===== src/rtl/fetch_unit.sv =====
`default_nettype none
// ============================================================================
// Module   : fetch_unit
// Purpose  : Instruction fetch front end. Single outstanding word read,
//            valid/ready instruction output register, branch redirects.
// Revision : 1.0
// ============================================================================
module fetch_unit #(
    parameter logic [31:0] RESET_PC = 32'h0000_0000
) (
    input  logic        clk,
    input  logic        rst,
    input  logic [31:0] pc_in,
    input  logic        pc_load,
    output logic        mem_req,
    output logic [31:0] mem_addr,
    input  logic        mem_gnt,
    input  logic        mem_rvalid,
    input  logic [31:0] mem_rdata,
    output logic        instr_valid,
    output logic [31:0] instr,
    output logic [31:0] instr_pc,
    input  logic        instr_ready
);

    typedef enum logic [1:0] {
        S_IDLE = 2'd0,
        S_REQ  = 2'd1,
        S_WAIT = 2'd2,
        S_HOLD = 2'd3
    } state_t;

    state_t      state_q, state_d;
    logic [31:0] fpc_q, fpc_d;
    logic [31:0] ipc_q, ipc_d;
    logic        drop_q, drop_d;
    logic        valid_q, valid_d;
    logic [31:0] instr_q, instr_d;
    logic [31:0] instr_pc_q, instr_pc_d;
    logic [31:0] target;

    assign target = pc_in & 32'hFFFF_FFFC;

    always_ff @(posedge clk or posedge rst) begin
        if (rst) begin
            state_q    <= S_IDLE;
            fpc_q      <= RESET_PC;
            ipc_q      <= 32'h0;
            drop_q     <= 1'b0;
            valid_q    <= 1'b0;
            instr_q    <= 32'h0;
            instr_pc_q <= 32'h0;
        end else begin
            state_q    <= state_d;
            fpc_q      <= fpc_d;
            ipc_q      <= ipc_d;
            drop_q     <= drop_d;
            valid_q    <= valid_d;
            instr_q    <= instr_d;
            instr_pc_q <= instr_pc_d;
        end
    end

    always_comb begin
        state_d    = state_q;
        fpc_d      = fpc_q;
        ipc_d      = ipc_q;
        drop_d     = drop_q;
        valid_d    = valid_q;
        instr_d    = instr_q;
        instr_pc_d = instr_pc_q;

        case (state_q)
            S_IDLE: state_d = S_REQ;
            S_REQ: begin
                if (mem_gnt) begin
                    ipc_d   = fpc_q;
                    fpc_d   = fpc_q + 32'd4;
                    state_d = S_WAIT;
                    // Granted in the redirect cycle: the response belongs to the old stream.
                    if (pc_load) drop_d = 1'b1;
                end
            end
            S_WAIT: begin
                if (mem_rvalid) begin
                    if (drop_q || pc_load) begin
                        drop_d  = 1'b0;
                        state_d = S_REQ;
                    end else begin
                        instr_d    = mem_rdata;
                        instr_pc_d = ipc_q;
                        valid_d    = 1'b1;
                        state_d    = S_HOLD;
                    end
                end else if (pc_load) begin
                    drop_d = 1'b1;
                end
            end
            S_HOLD: begin
                if (pc_load || instr_ready) begin
                    valid_d = 1'b0;
                    state_d = S_REQ;
                end
            end
            default: state_d = S_IDLE;
        endcase

        // A redirect always wins over the sequential fpc+4 update.
        if (pc_load) fpc_d = target;
    end

    assign mem_req     = (state_q == S_REQ);
    assign mem_addr    = fpc_q;
    assign instr_valid = valid_q;
    assign instr       = instr_q;
    assign instr_pc    = instr_pc_q;

endmodule
`default_nettype wire

===== config.mk =====
export PLATFORM = asap7
export DESIGN_NAME = fetch_unit
export DESIGN_NICKNAME = d
export VERILOG_FILES = /design/src/rtl/fetch_unit.sv
export SDC_FILE = /design/constraint.sdc
export NUM_CORES = 1
export LEC_CHECK = 0
export ABC_AREA = 1
export BUFFER_PORTS_ARGS = -buffer_cell BUFx2_ASAP7_75t_R
export CAP_MARGIN = 15
export CORE_UTILIZATION = 40
export CORNER = TC
export DETAILED_ROUTE_END_ITERATION = 8
export HOLD_SLACK_MARGIN = 8.0
export PLACE_DENSITY = 0.66
export SYNTH_ARGS = -nofsm -noshare
export SYNTH_HDL_FRONTEND = slang
export SYNTH_SLANG_ARGS = --single-unit

===== constraint.sdc =====
# times in ps, capacitances in fF
create_clock -name clk -period 1130 [get_ports clk]
set_input_delay 226 -clock clk [delete_from_list [all_inputs] [get_ports clk]]
set_output_delay 226 -clock clk [all_outputs]
set_load 5 [all_outputs]

---- Word-level counts from Yosys, hierarchy flattened ----
Index checks and enable logic that the tools add are counted.
storage, ports and cells
  flip-flop bits (word level) ............. 132
  latch bits .............................. 0
  output and inout port bits .............. 98
  RAM bits ................................ 0
  ROM bits ................................ 0
  memories ................................ 0
  logic and storage cells ................. 47
cells by class
  reductions and logical operators ........ 13
  bitwise operators ....................... 1
  multiply operators ...................... 0
  equal/unequal tests ..................... 8
  add/subtract/negate cells ............... 1
  div/mod/pow operators ................... 0
  shifts and indexed selects .............. 0
  order comparisons ....................... 0
  mux-type cells .......................... 17
operators with widths
  kind                   number
  $mux 32                3
  $add 32x3->32 const B  1
  $reduce_and 3->1       3
  $mux 2                 4
  $pmux 2 s4             1
  $reduce_bool 2->1      4
  $mux 1                 7
  $ne 2x2->1 const B     3
  $eq 2x2->1 const B     2
  $pmux 1 s2             2
  $reduce_and 2->1       2
  $reduce_and 4->1       1
  $ne 3x3->1 const B     1
  $eq 2x1->1 const B     1
  $logic_not 2->1        1
  $logic_or 1x1->1       2
  $ne 2x1->1 const B     1
  $not 1->1              1

---- Logic depth before layout (Yosys ltp) ----
  depth after elaboration ................. 4
  depth in mapped cells ................... 8
  depth with buffers taken out ............ 7

---- Worst setup path after synthesis ----
No wires, ideal clock.
  path type ............................... in2reg
  start ................................... input port pc_load
  end ..................................... register instr_q[15], in the netlist instr[15]
  stages on the path ...................... 8
  arrival ................................. 371.8 ps
  path slack .............................. 739.4 ps
  cell sequence ........................... BUFx6f -> INVx3 -> NAND2x1 -> NOR2x2 -> BUFx12f -> BUFx12f -> NOR2x1 -> AO21x2
between the ends
  word-level cells in the longest chain between the ends .. 3
ends and longest elaborated chain
  what                               RTL line  RTL
  start: declaration                 14        input logic pc_load,
  $logic_or 1x1->1                   86        if (drop_q || pc_load) begin
  $not 1->1 (no source line)         -
  $reduce_and 3->1 (no source line)  -
  end signal: assignment             59        instr_q <= instr_d;
  end: declaration                   38        logic [31:0] instr_q, instr_d;
Every way passes these cells.
A chain may end at the register's enable or synchronous reset.

---- Final worst setup path ----
  start ................................... input port pc_load
  end ..................................... register instr_pc_q[26], in the netlist instr_pc[26]
between the ends
  word-level cells in the longest chain between the ends .. 3
ends and longest elaborated chain
  what                               RTL line  RTL
  $logic_or 1x1->1                   86
  $not 1->1 (no source line)         -
  $reduce_and 3->1 (no source line)  -
  end signal: assignment             60        instr_pc_q <= instr_pc_d;
  end: declaration                   39        logic [31:0] instr_pc_q, instr_pc_d;
Every way passes these cells.

==> results.py <==
metrics = {
    "run_status": {
        "status": "finished, final reports clean",
    },
    "global_routing": {
        "grt_pass1_wl_um": 2962,
        "grt_start_max_net_pins": 66,
        "grtUsageTotal": 0.07608,
        "gr-total-overflow": 0,
        "first_global_vias": 5822,
    },
    "synth": {
        "ys_ff_latch": 126,
        "netlist-cell-type-count": 30,
        "async_flop_share": 1.000,
        "postSynthCellCount": 673,
        "yosys_warnings": 1,
        "ys.flop_type": "DFFASRHQNx1",
        "syn_area_um2": 97.00,
        "syn_avg_cell_area_um2": 0.1441,
        "ys_seq_area_frac": 0.4924,
    },
    "placement": {
        "io_buffers": 161,
        "preCtsSetupSlack_ps": 466.9,
        "gp_routability_congestion": 0.5284,
        "dp_hpwl_um": 1427,
        "post_dp_cell_area_um2": 113.8,
    },
    "timing": {
        "setup_viol": 0,
        "hold_violations": 0,
        "rsz0062_at_grt": "false",
        "finalSetupTns_ps": 0,
        "setup_slack_ps": 547.5,
        "min_period_ps": 582.5,
        "worstMarginPinSlew_ps": 232.8,
        "drv_slew": 0,
        "finClkSkew_ps": 5.301,
        "fin_crit_sh": 0.5154,
        "max_slew_margin": 0.2726,
        "max_freq_mhz": 1717,
        "whs_ps": 65.82,
    },
    "cells_and_area": {
        "nets": 1021,
        "fillers": 1348,
        "diodes": 0,
        "area_growth_pct": 22.32,
        "final_area_um2": 118.7,
        "post-route-util": 0.4975,
        "drive_gt1_frac": 0.2596,
    },
    "die": {
        "die_w_um": 17.57,
        "initial_core_util": 0.4067,
        "core_um2": 238.5,
        "die_y_um": 17.57,
        "placementRows": 57,
        "die-area_um2": 308.8,
        "pin_count": 168,
    },
    "power": {
        "leakagePower_uw": 0.07281,
        "ir_worst_vdd_uv": 1784,
        "p_per_area_nw_per_um2": 5695,
    },
    "route": {
        "topRoutingLayerUsed": "M5",
        "first_iter_violations": 160,
        "dr_total_vias": 6374,
        "m2_length_um": 778,
        "wl_m3_um": 852,
        "wl_per_cell_um": 1.766,
        "viasPerCell": 5.918,
        "drc": 0,
        "ant_nets": 0,
        "dr_wl_m4_um": 185,
        "dr.pass1.iters": 3,
        "wirelength_um": 1902,
    },
    "cts": {
        "postCtsHoldBufs": 0,
        "cts_max_path_buffers": 2,
        "cts_tree": "done",
        "cts_resized": 0,
        "cts_setup_buffers": 0,
        "clk_latency_ps": 83,
        "root_buffer": "BUFx4",
        "htreeDepth": 4,
        "cts_sinks": 126,
        "cts.clk_slew.worst_paths_ps": 15,
        "numCtsBuffers": 17,
    },
    "setup_path": {
        "startpoint_type": "input pin",
        "required_ps": 1200,
        "end_kind": "register",
        "critical_path.startpoint": "pc_load",
        "path_max_fanout": 65,
        "rr_startpoint": "state_q[1]",
        "arrival_ps": 652,
        "critPathKind": "in2reg",
    },
    "worst_hold_path": {
        "hold_start": "instr_valid",
        "hp-class": "reg2reg",
    },
    "run": {
        "drv_cap": 0,
    },
}
-- cell usage after synthesis (4+ instances only) --
library cell,n,share of area
AO21x2,7,0.0074
NOR2x1,141,0.13
INVx1,105,0.047
BUFx2,12,0.0090
AND2x2,12,0.011
XOR2x2,15,0.025
AO21x1,87,0.078
INVx2,4,0.0024
OR3x1,4,0.0036
NOR2x2,4,0.0060
BUFx6f,12,0.018
AOI22x1,27,0.041
DFFASRHQNx1,126,0.49
NAND2x1,43,0.039
BUFx3,5,0.0045
BUFx12f,4,0.011
OAI21x1,42,0.051
-- kinds of logic after synthesis --
family / count (synthesis) / share of synthesized area
flip-flops: 126 / 0.4924
AO/OA/AOI/OAI: 170 / 0.1865
other: 2 / 0.0009018
XOR/XNOR: 15 / 0.02480
AND/OR/NAND/NOR: 214 / 0.1999
buffers and inverters: 146 / 0.09545
-- per-stage QoR --
step	power (uW)	cells
6_report	675.7	1077
5_1_grt	699.4	1077
4_1_cts	680.6	1077
3_5_place_dp	549.3	1046
3_3_place_gp	547.4	1046
2_1_floorplan	485.1	801
-- placed cells by master, fill, tap and decap left out, types with 2 or more instances in the layout --
cell type	instances
TIEHIx1	126
AOI22x1	27
NAND3x1	2
INVx2	4
TIELOx1	4
NAND2x1	43
INVx3	7
AO21x2	7
XOR2x2	15
AO21x1	87
OAI21x1	42
AO221x2	3
INVx6	2
BUFx2	161
INVx1	104
OR3x1	4
NOR2x2	4
AND2x2	12
BUFx3	3
AND3x1	2
AOI21x1	3
NOR2x1	141
DFFASRHQNx1	126
NAND2x2	3
BUFx10	17
INVx4	7
-- path summary, 6_finish.rpt --
path | end | slack [ps] | cells past startpoint
max | instr_pc[26] | 548 | 8
min | instr_valid | 66 | 3
max reg2reg | instr_pc[26] | 694 | 8
min reg2reg | instr_valid | 66 | 3
max in group asynchronous | ipc_q[18] | 763 | 3
min in group asynchronous | instr[23] | 172 | 2
-- power breakdown --
part           internal [uW]  switching (uW)  leakage [uW]
registers                206            41.8        0.0214
logic                    115             182        0.0445
clock network           73.5            57.5       0.00683
total                    394             281        0.0728
-- state kept, by name, indices dropped and copies added, names as in the netlist --
signal       cells
drop_q           1
instr           32
instr_pc        30
instr_valid      1
ipc_q           30
mem_addr        30
state_q          2
-- layout make-up --
cell class / count / area [um2] / area share
Clock inverter: 12 / 1.064 / 0.008970
Multi-Input combinational cell: 399 / 39.89 / 0.3362
Inverter: 113 / 5.176 / 0.04362
Tie cell: 130 / 5.686 / 0.04792
Clock buffer: 19 / 3.747 / 0.03158
Sequential cell: 126 / 47.76 / 0.4026
Tap cell: 114 / 3.324 / 0.02802
Timing Repair Buffer: 164 / 12.00 / 0.1011
-- routing by layer --
layer,up-vias,track usage
M1,2523,-
M2,3426,0.1833
M3,324,0.1408
M4,101,0.02566
M5,0,0.02722
M6,0,0
M7,-,0
-- critical path, stage by stage --
cell     delay, ps
BUFx2           77
INVx3           27
NAND2x1         33
NOR2x2          18
BUFx3           62
INVx4          111
NOR2x1          27
AO21x1          27
No activity file was read; power rests on OpenSTA's default activity.
